## config.mk

```make
export PLATFORM = asap7
export DESIGN_NAME = tone_bank
export DESIGN_NICKNAME = d
export VERILOG_FILES = /design/src/rtl/tone_bank.sv
export SDC_FILE = /design/constraint.sdc
export NUM_CORES = 1
export LEC_CHECK = 0
export ABC_AREA = 1
export BUFFER_PORTS_ARGS = -buffer_cell BUFx2_ASAP7_75t_R
export CAP_MARGIN = 20
export CORE_MARGIN = 1.2
export CORE_UTILIZATION = 25
export CORNER = WC
export DETAILED_ROUTE_END_ITERATION = 8
export HOLD_SLACK_MARGIN = 8.0
export SKIP_LAST_GASP = 1
export SYNTH_ARGS = -nofsm -noshare
export SYNTH_HDL_FRONTEND = slang
export SYNTH_SLANG_ARGS = --single-unit
```

## constraint.sdc

```tcl
# times in ps, capacitances in fF
create_clock -name raw_clk -period 980 [get_ports raw_clk]
set_clock_uncertainty 10 [all_clocks]
set_input_delay 294 -clock raw_clk [delete_from_list [all_inputs] [get_ports raw_clk]]
set_output_delay 294 -clock raw_clk [all_outputs]
set_load 10 [all_outputs]
```

## src/rtl/tone_bank.sv

```systemverilog
// Bank of independent square-wave tone channels with per-channel duration timers,
// a shared millisecond prescaler and a small register interface.
module tone_bank #(
    parameter int unsigned CHANNELS     = 2,
    parameter int unsigned PERIOD_WIDTH = 16,
    parameter int unsigned DUR_WIDTH    = 16,
    parameter int unsigned TICK_DIV     = 12000
) (
    input  logic                raw_clk,
    input  logic                reset,
    input  logic                enable,
    input  logic [7:0]          address,
    input  logic [31:0]         data_in,
    input  logic                write_enable,
    output logic [31:0]         data_out,
    output logic [CHANNELS-1:0] speaker_p,
    output logic [CHANNELS-1:0] speaker_m,
    output logic                irq
);

    localparam int unsigned PreW = (TICK_DIV > 1) ? $clog2(TICK_DIV) : 1;

    localparam logic [1:0] RegPeriod   = 2'd0;
    localparam logic [1:0] RegNote     = 2'd1;
    localparam logic [1:0] RegDuration = 2'd2;
    localparam logic [1:0] RegStatus   = 2'd3;

    // Periods for MIDI notes 60..96 at a 12 MHz clock, from the equal-tempered
    // frequency rounded to 0.01 Hz, i.e. floor(12e6 / f).
    function automatic logic [15:0] note_lookup(input logic [7:0] n);
        logic [15:0] p;
        case (n)
            8'd60: p = 16'd45866;
            8'd61: p = 16'd43293;
            8'd62: p = 16'd40863;
            8'd63: p = 16'd38569;
            8'd64: p = 16'd36404;
            8'd65: p = 16'd34361;
            8'd66: p = 16'd32433;
            8'd67: p = 16'd30612;
            8'd68: p = 16'd28894;
            8'd69: p = 16'd27272;
            8'd70: p = 16'd25742;
            8'd71: p = 16'd24297;
            8'd72: p = 16'd22933;
            8'd73: p = 16'd21646;
            8'd74: p = 16'd20431;
            8'd75: p = 16'd19284;
            8'd76: p = 16'd18202;
            8'd77: p = 16'd17180;
            8'd78: p = 16'd16216;
            8'd79: p = 16'd15306;
            8'd80: p = 16'd14447;
            8'd81: p = 16'd13636;
            8'd82: p = 16'd12870;
            8'd83: p = 16'd12148;
            8'd84: p = 16'd11466;
            8'd85: p = 16'd10823;
            8'd86: p = 16'd10215;
            8'd87: p = 16'd9642;
            8'd88: p = 16'd9101;
            8'd89: p = 16'd8590;
            8'd90: p = 16'd8108;
            8'd91: p = 16'd7653;
            8'd92: p = 16'd7223;
            8'd93: p = 16'd6818;
            8'd94: p = 16'd6435;
            8'd95: p = 16'd6074;
            8'd96: p = 16'd5733;
            default: p = 16'd0;
        endcase
        return p;
    endfunction

    // Bus decode
    logic [2:0] sel_ch;
    logic [1:0] sel_reg;
    logic       sel_ok;
    logic       wr_stb;
    logic       rd_stb;

    assign sel_ch  = address[6:4];
    assign sel_reg = address[3:2];
    assign sel_ok  = !address[7] && (32'(sel_ch) < CHANNELS);
    assign wr_stb  = enable && write_enable;
    assign rd_stb  = enable && !write_enable;

    // State
    logic [PreW-1:0]                        pre_q, pre_d;
    logic                                   tick;
    logic [CHANNELS-1:0][PERIOD_WIDTH-1:0]  period_q, period_d;
    logic [CHANNELS-1:0][PERIOD_WIDTH-1:0]  cnt_q, cnt_d;
    logic [CHANNELS-1:0][DUR_WIDTH-1:0]     rem_q, rem_d;
    logic [CHANNELS-1:0]                    phase_q, phase_d;
    logic [CHANNELS-1:0]                    spk_p_q, spk_p_d;
    logic [CHANNELS-1:0]                    spk_m_q, spk_m_d;
    logic [CHANNELS-1:0]                    done_q, done_d;
    logic [31:0]                            rd_val;

    // Per-channel write strobes
    logic [CHANNELS-1:0] wr_period;
    logic [CHANNELS-1:0] wr_dur;
    logic [CHANNELS-1:0] wr_clr;
    logic [CHANNELS-1:0] expire;

    logic [31:0]             note_raw;
    logic                    note_fits;
    logic [PERIOD_WIDTH-1:0] period_load;

    always_comb begin
        note_raw    = {16'd0, note_lookup(data_in[7:0])};
        note_fits   = (note_raw >> PERIOD_WIDTH) == 32'd0;
        period_load = data_in[PERIOD_WIDTH-1:0];
        if (sel_reg == RegNote) begin
            period_load = note_fits ? note_raw[PERIOD_WIDTH-1:0] : '0;
        end
    end

    always_comb begin
        wr_period = '0;
        wr_dur    = '0;
        wr_clr    = '0;
        for (int c = 0; c < CHANNELS; c++) begin
            if (wr_stb && sel_ok && (sel_ch == 3'(c))) begin
                wr_period[c] = (sel_reg == RegPeriod) || (sel_reg == RegNote);
                wr_dur[c]    = (sel_reg == RegDuration);
                wr_clr[c]    = (sel_reg == RegStatus) && data_in[1];
            end
        end
    end

    assign tick  = (pre_q == PreW'(TICK_DIV - 1));
    assign pre_d = tick ? '0 : pre_q + PreW'(1);

    always_comb begin
        period_d = period_q;
        cnt_d    = cnt_q;
        rem_d    = rem_q;
        phase_d  = phase_q;
        spk_p_d  = spk_p_q;
        spk_m_d  = spk_m_q;
        done_d   = done_q;
        expire   = '0;
        for (int c = 0; c < CHANNELS; c++) begin
            // Divider and output legs
            if (period_q[c] == '0) begin
                cnt_d[c]   = '0;
                spk_p_d[c] = 1'b0;
                spk_m_d[c] = 1'b0;
            end else if (cnt_q[c] == period_q[c]) begin
                cnt_d[c]   = '0;
                phase_d[c] = ~phase_q[c];
                spk_p_d[c] = phase_q[c];
                spk_m_d[c] = ~phase_q[c];
            end else begin
                cnt_d[c] = cnt_q[c] + PERIOD_WIDTH'(1);
            end

            // A DURATION write in the expiry cycle cancels the expiry outright.
            expire[c] = tick && (rem_q[c] == DUR_WIDTH'(1)) && !wr_dur[c];

            if (wr_period[c]) begin
                period_d[c] = period_load;
                cnt_d[c]    = '0;
                phase_d[c]  = 1'b0;
            end else if (expire[c]) begin
                period_d[c] = '0;
            end

            if (wr_dur[c]) begin
                rem_d[c] = data_in[DUR_WIDTH-1:0];
            end else if (tick && (rem_q[c] != '0)) begin
                rem_d[c] = rem_q[c] - DUR_WIDTH'(1);
            end

            if (expire[c]) begin
                done_d[c] = 1'b1;
            end else if (wr_clr[c]) begin
                done_d[c] = 1'b0;
            end
        end
    end

    always_comb begin
        rd_val = '0;
        for (int c = 0; c < CHANNELS; c++) begin
            if (sel_ok && (sel_ch == 3'(c))) begin
                case (sel_reg)
                    RegPeriod:   rd_val = 32'(period_q[c]);
                    RegNote:     rd_val = '0;
                    RegDuration: rd_val = 32'(rem_q[c]);
                    RegStatus:   rd_val = {30'd0, done_q[c], period_q[c] != '0};
                    default:     rd_val = '0;
                endcase
            end
        end
    end

    always_ff @(posedge raw_clk) begin
        if (reset) begin
            pre_q    <= '0;
            period_q <= '0;
            cnt_q    <= '0;
            rem_q    <= '0;
            phase_q  <= '0;
            spk_p_q  <= '0;
            spk_m_q  <= '0;
            done_q   <= '0;
            data_out <= '0;
        end else begin
            pre_q    <= pre_d;
            period_q <= period_d;
            cnt_q    <= cnt_d;
            rem_q    <= rem_d;
            phase_q  <= phase_d;
            spk_p_q  <= spk_p_d;
            spk_m_q  <= spk_m_d;
            done_q   <= done_d;
            if (rd_stb) begin
                data_out <= rd_val;
            end
        end
    end

    assign speaker_p = spk_p_q;
    assign speaker_m = spk_m_q;
    assign irq       = |done_q;

endmodule
```

* Yosys cells after proc, flatten, opt, wreduce, memory -nomap -nowiden
Memory sizes are Yosys's and may differ from the RTL's. Cells that the tools add are included.
Storage, ports and cells: flip-flop bits (word level) 150, bits in read-only memories 2048, bits of input ports 44, output and inout port bits 37, memories 1
Cells by class: add/subtract/negate cells 5, $lt $le $gt $ge 1, eq/ne operators 9, muxes and demuxes 24, bitwise operators 4, reductions and logical operators 44
Memory list:
- (no name shown) | words 128, bits a word 16, rd ports 1, clocked after Yosys merged registers in 0, wr ports 0, line 32 | case (n)
Operator list (number):
- $pmux W32 S4 | 2
- $mux W16 | 10
- $mux W32 | 2
- $reduce_bool A16 Y1 | 4
- $add A16 B1 Y16 const B | 2
- $eq A16 B1 Y1 const B | 2
- $eq A16 B16 Y1 | 2
- $logic_not A16 Y1 | 2
- $sub A16 B1 Y16 const B | 2
- $logic_and A1 B1 Y1 | 15
- $add A14 B1 Y14 const B | 1
- $eq A14 B14 Y1 const B | 1
- $reduce_bool A2 Y1 | 6
- $reduce_or A2 Y1 | 6
- $mux W1 | 10
- $reduce_or A4 Y1 | 2
- $eq A2 B2 Y1 const B | 2
- $logic_not A1 Y1 | 4
- $not A1 Y1 | 4
- $reduce_and A2 Y1 | 2
- $eq A3 B1 Y1 const B | 1
- $logic_not A3 Y1 | 1
- $lt A3 B2 Y1 const B | 1
- $eq A2 B1 Y1 const B | 1
- 2 further kinds | 2

* Logic depth before layout (Yosys ltp)
depth after elaboration 9, depth in mapped cells 11

* Least setup slack after synthesis
Ideal clock, no wire load.
path kind input port to flip-flop, start input address[7], end register period_q[12] (netlist bit), setup time 29.9 ps, arrival time 635.2 ps, required time 940.1 ps, path slack 304.9 ps, stages 9, path buffers 1, cells stage by stage OR3x1 NOR2x2 NAND2x2 NOR2x2 NOR2x2 AOI21x1 BUFx6f NAND2x1 AOI21x1
On the way: word-level cells in the longest chain between the ends 8, elaborated cells on any way between the ends 10
RTL lines:
- from (decl) | line 12 | input logic [7:0] address,
- $logic_not A1 Y1 (*) | line 84 | assign sel_ok = !address[7] && (32'(sel_ch) < CHANNELS);
- $logic_and A1 B1 Y1 (*) | line 84
- $logic_and A1 B1 Y1 (*) (2 in a row) | line 124 | if (wr_stb && sel_ok && (sel_ch == 3'(c))) begin
- $mux W1 | line 124
- $logic_not A1 Y1 | line 160 | expire[c] = tick && (rem_q[c] == DUR_WIDTH'(1)) && !wr_dur[c];
- $logic_and A1 B1 Y1 | line 160
- $reduce_bool A2 Y1 (no line)
- to (signal assigned) | line 212 | period_q <= period_d;
- to (decl) | line 91 | logic [CHANNELS-1:0][PERIOD_WIDTH-1:0] period_q, period_d;
Every way passes the cells marked *; elsewhere a longest branch is shown, timed or not. A chain may end at the register's enable or synchronous reset.

* Final worst setup path
start input address[7], end register rem_q[25] (netlist bit)
On the way: word-level cells in the longest chain between the ends 6, elaborated cells on any way between the ends 7
RTL lines:
- $logic_not A1 Y1 (*) | line 84
- $logic_and A1 B1 Y1 (*) | line 84
- $logic_and A1 B1 Y1 (*) (2 in a row) | line 124
- $mux W1 (*) | line 124
- $mux W16 / $reduce_bool A2 Y1 (equally long branches)
- to (signal assigned) | line 214 | rem_q <= rem_d;
- to (decl) | line 93 | logic [CHANNELS-1:0][DUR_WIDTH-1:0] rem_q, rem_d;
Marks and branches as above.

==> run summary <==
The flow ran to the end, and the final reports show no timing, DRC or antenna violations. The logs give 0 for the total overflow reported by the global router and 134 for the number of sinks on the clock net. The signed area change from the synthesized netlist to the final layout is 8.85%, and the area of the core is 558 µm².

TritonCTS built the clock tree. In the detailed route, the total length drawn on M4 is 253 µm. The kind of critical path is primary input to flop. The number of stages on the worst hold path works out to 1. Detailed routing inserted a total of 10,295 vias. The leading cell type in the layout, fill and taps excluded is NAND2x1_ASAP7_75t_R. Final hold violation count: 0.

The post-route netlist has 20.4% of its cells at a drive strength greater than 1. The mapped netlist covers 142 µm². The area taken by multi-input logic gates was 88.6 µm². The tools report the endpoint class of the critical path as a flop. The logs give 1 for the count of warnings emitted by yosys and 0 ps for the summed negative setup slack over all endpoints. After detailed routing, the number of remaining DRC violations is 0. For hold timing, the worst endpoint is pre_q[12]. After clock tree synthesis, the clock-pin slew on the worst setup and hold paths is 19 ps. The first-pass detailed-route iteration total is 4, and the critical-path maximum fanout is 17.

The remaining number of nets flagged by the antenna check after routing is 0. During placement, the flow inserted port buffers numbering 46. Setup slack closes at 267 ps.

The synthesized netlist contains 32 unique library cells. Setup repair after global routing left no endpoint under its margin. The gate count after technology mapping was 1,249; the maximum clock frequency was 1400 MHz.

Subtracting the final worst setup slack from the clock period gives 713 ps. Number of global-route vias before repair: 9,255. The tools report the arrival time of the worst setup path as 777 ps. In this run the critical register-to-register path is launched from rem_q[16].

Post-synthesis area per instance: 0.113 µm². In this run the tightest slew margin relative to its limit is 13.5%. For the worst-skew pair, the clock arrives at the later sink with an insertion delay of 114 ps. The total of hold buffers inserted after clock tree synthesis is 0, and the total detailed-routing wirelength is 3290 µm.

The total count of max-transition violations in the final report is 0. After synthesis, the largest family of logic cells by area is simple AND/OR/NAND/NOR gates. The synthesized-area fraction occupied by ao, oa, aoi and oai cells works out to 28.7%. The routed design uses 1550 µm of M3 wire.

The detailed-route vias per instance was 7.11. Quantity of gates resized following cts: 0. The xor/xnor share of the synthesized area is 4.53%, and the share of the clock period used by the worst path is 72.8%.

The worst slack at placement was 160 ps; the global-route wire length before repair was 4980 µm. From bottom edge to top edge, the die measures 26.2 µm. In the layout the commonest cells are 178 x NAND2x1_ASAP7_75t_R, 172 x INVx1_ASAP7_75t_R, 134 x DFFHQNx1_ASAP7_75t_R.

Global routing used 5.76% of the available tracks across all layers. The HPWL after detailed placement is 2560 µm. For the pin with the worst max-slew slack, the measured transition is 277 ps.

The post-route total power was 367 µW; the adder and majority gate portion of the synthesized area was 0%. The root buffer cell chosen for the clock tree is BUFx8_ASAP7_75t_R. The count of maximum capacitance violations was 0. Across the VDD grid, the largest voltage drop is 1.46 mV.

Data on the critical path is required at its endpoint by 1043 ps. The worst register-to-register path has a setup slack of 425 ps. Summed over all cells, the static leakage comes to 2010 nW. The layout has 2,509 filler cells.

Summing all flip-flop and latch instances after layout gives 39.1 µm². The startpoint type of the worst setup path was a primary input. The H-tree was split into 4 levels.

In this run the core area contains 87 standard-cell rows. The largest buffer count on any clock path was 2; the post-synthesis simple-gate area fraction was 29.3%. Setup violations remaining at the end of the flow were counted as 0. The worst register-to-register path has a depth of 9. The number of CTS-inserted buffers is 17. The horizontal die dimension was 26.2 µm.

Dividing the detail-routed wire length by the instance count gives 2.27 µm. The launch point of the worst hold path is pre_q[12]. After synthesis the netlist holds a flip-flop and latch count of 134. Post-CTS timing repair inserted 0 buffers for setup.

The cell area power density is 2380 nW/µm², and the weighted congestion at the end of routability-driven global placement is 0.585. The total die area was 687 µm². After synthesis, flip-flops and latches occupy 27.6% of the total area. The detailed router finished its first iteration with 223 violations.

The routed length on M2 came out at 1400 µm. For the largest net degree at the start of global routing, the log shows 37. The worst hold path belongs to the class flop to flop. Once the floorplan was initialized, standard cells occupied 25.4% of the core.

At the end of the flow, the number of nets in the layout was 1,306. The end of the worst register-to-register path was rem_q[25]. The diode insertion count for antenna repair is 0.

81 I/O pins were placed.
==> area by class of cell <==
cell class | count | area share, %
timing repair buffer | 59 | 2.91
clock inverter | 9 | 0.700
sequential | 134 | 25.3
multi-input combinational | 855 | 57.5
tap | 174 | 3.29
tie | 16 | 0.454
clock buffer | 22 | 4.71
inverter | 179 | 5.14
==> cell usage after synthesis <==
library cell	n	area share (%)
NAND2x1_ASAP7_75t_R	178	11
INVx1_ASAP7_75t_R	172	5.3
DFFHQNx1_ASAP7_75t_R	134	28
AOI21x1_ASAP7_75t_R	107	8.8
AO21x1_ASAP7_75t_R	101	6.2
BUFx2_ASAP7_75t_R	77	4.0
NOR2x1_ASAP7_75t_R	77	4.8
AND2x2_ASAP7_75t_R	60	3.7
AND3x1_ASAP7_75t_R	55	3.4
OAI21x1_ASAP7_75t_R	55	4.5
AO22x1_ASAP7_75t_R	48	4.4
OA21x2_ASAP7_75t_R	34	2.4
XNOR2x2_ASAP7_75t_R	28	3.2
AND4x1_ASAP7_75t_R	20	1.4
OR3x1_ASAP7_75t_R	19	1.2
OA211x2_ASAP7_75t_R	15	1.2
NAND3x1_ASAP7_75t_R	13	1.5
XOR2x2_ASAP7_75t_R	12	1.4
NOR2x2_ASAP7_75t_R	9	0.93
OR4x1_ASAP7_75t_R	8	0.58
INVx2_ASAP7_75t_R	7	0.29
NAND2x2_ASAP7_75t_R	4	0.41
NOR3x1_ASAP7_75t_R	4	0.45
AOI211x1_ASAP7_75t_R	2	0.25
AOI221x1_ASAP7_75t_R	2	0.29
BUFx6f_ASAP7_75t_R	2	0.21
AO221x1_ASAP7_75t_R	1	0.10
AO31x2_ASAP7_75t_R	1	0.16
AOI22x1_ASAP7_75t_R	1	0.10
BUFx4f_ASAP7_75t_R	1	0.082
OAI22x1_ASAP7_75t_R	1	0.10
TIELOx1_ASAP7_75t_R	1	0.031
==> cells by family (layout without fill, tap and decap cells) <==
family	count (synthesis)	after routing
buf+inv	259	269
flops	134	134
other cells	1	16
simple gates	447	447
compound gates	368	368
xor+xnor	40	40
==> layer usage <==
metal	vias to the layer above	track usage, %
M1	4096	-
M2	5675	14.1
M3	459	11.2
M4	63	1.32
M5	2	1.37
M6	0	0
M7	-	0
==> stage by stage <==
stage | hold slack (ps) | instance area (µm²) | cells | util, %
finish | 80.3 | 154 | 1448 | 27.6
global route | 86.8 | 154 | 1448 | 27.6
CTS | 81.7 | 154 | 1446 | 27.6
detailed placement | 81.6 | 146 | 1415 | 26.1
global placement | 79.2 | 146 | 1415 | 26.1
floorplan | 74.6 | 142 | 1264 | -
==> registers in the layout, summed over array words and instances (netlist names) <==
| name | count |
|---|---|
| pre_q | 14 |
| data_out | 16 |
| speaker_p | 2 |
| speaker_m | 2 |
| phase_q | 2 |
| cnt_q | 32 |
| period_q | 32 |
| done_q | 2 |
| rem_q | 32 |
==> where the power goes <==
| group | internal (mW) | total [mW] | switching [mW] |
|---|---|---|---|
| Clock | 0.131 | 0.195 | 0.0643 |
| Sequential | 0.130 | 0.131 | 0.000826 |
| Combinational | 0.0121 | 0.0407 | 0.0271 |
| Total | 0.273 | 0.367 | 0.0923 |
==> worst max path at each step <==
stage	from	to	cells past startpoint
2_1_floorplan	address[7]	period_q[12]	9
3_3_place_gp	address[7]	period_q[0]	9
3_5_place_dp	address[7]	period_q[3]	9
4_1_cts	address[7]	period_q[1]	9
5_1_grt	address[7]	rem_q[28]	9
6_report	address[7]	rem_q[25]	9
==> worst max-delay path, stage by stage <==
cell	delay, ps
BUFx2_ASAP7_75t_R	23
OR3x1_ASAP7_75t_R	66
NOR2x2_ASAP7_75t_R	61
NAND2x2_ASAP7_75t_R	39
NOR2x2_ASAP7_75t_R	59
AOI21x1_ASAP7_75t_R	96
BUFx2_ASAP7_75t_R	71
AO21x1_ASAP7_75t_R	39
AOI21x1_ASAP7_75t_R	18
(Power assumes the default switching activity.)
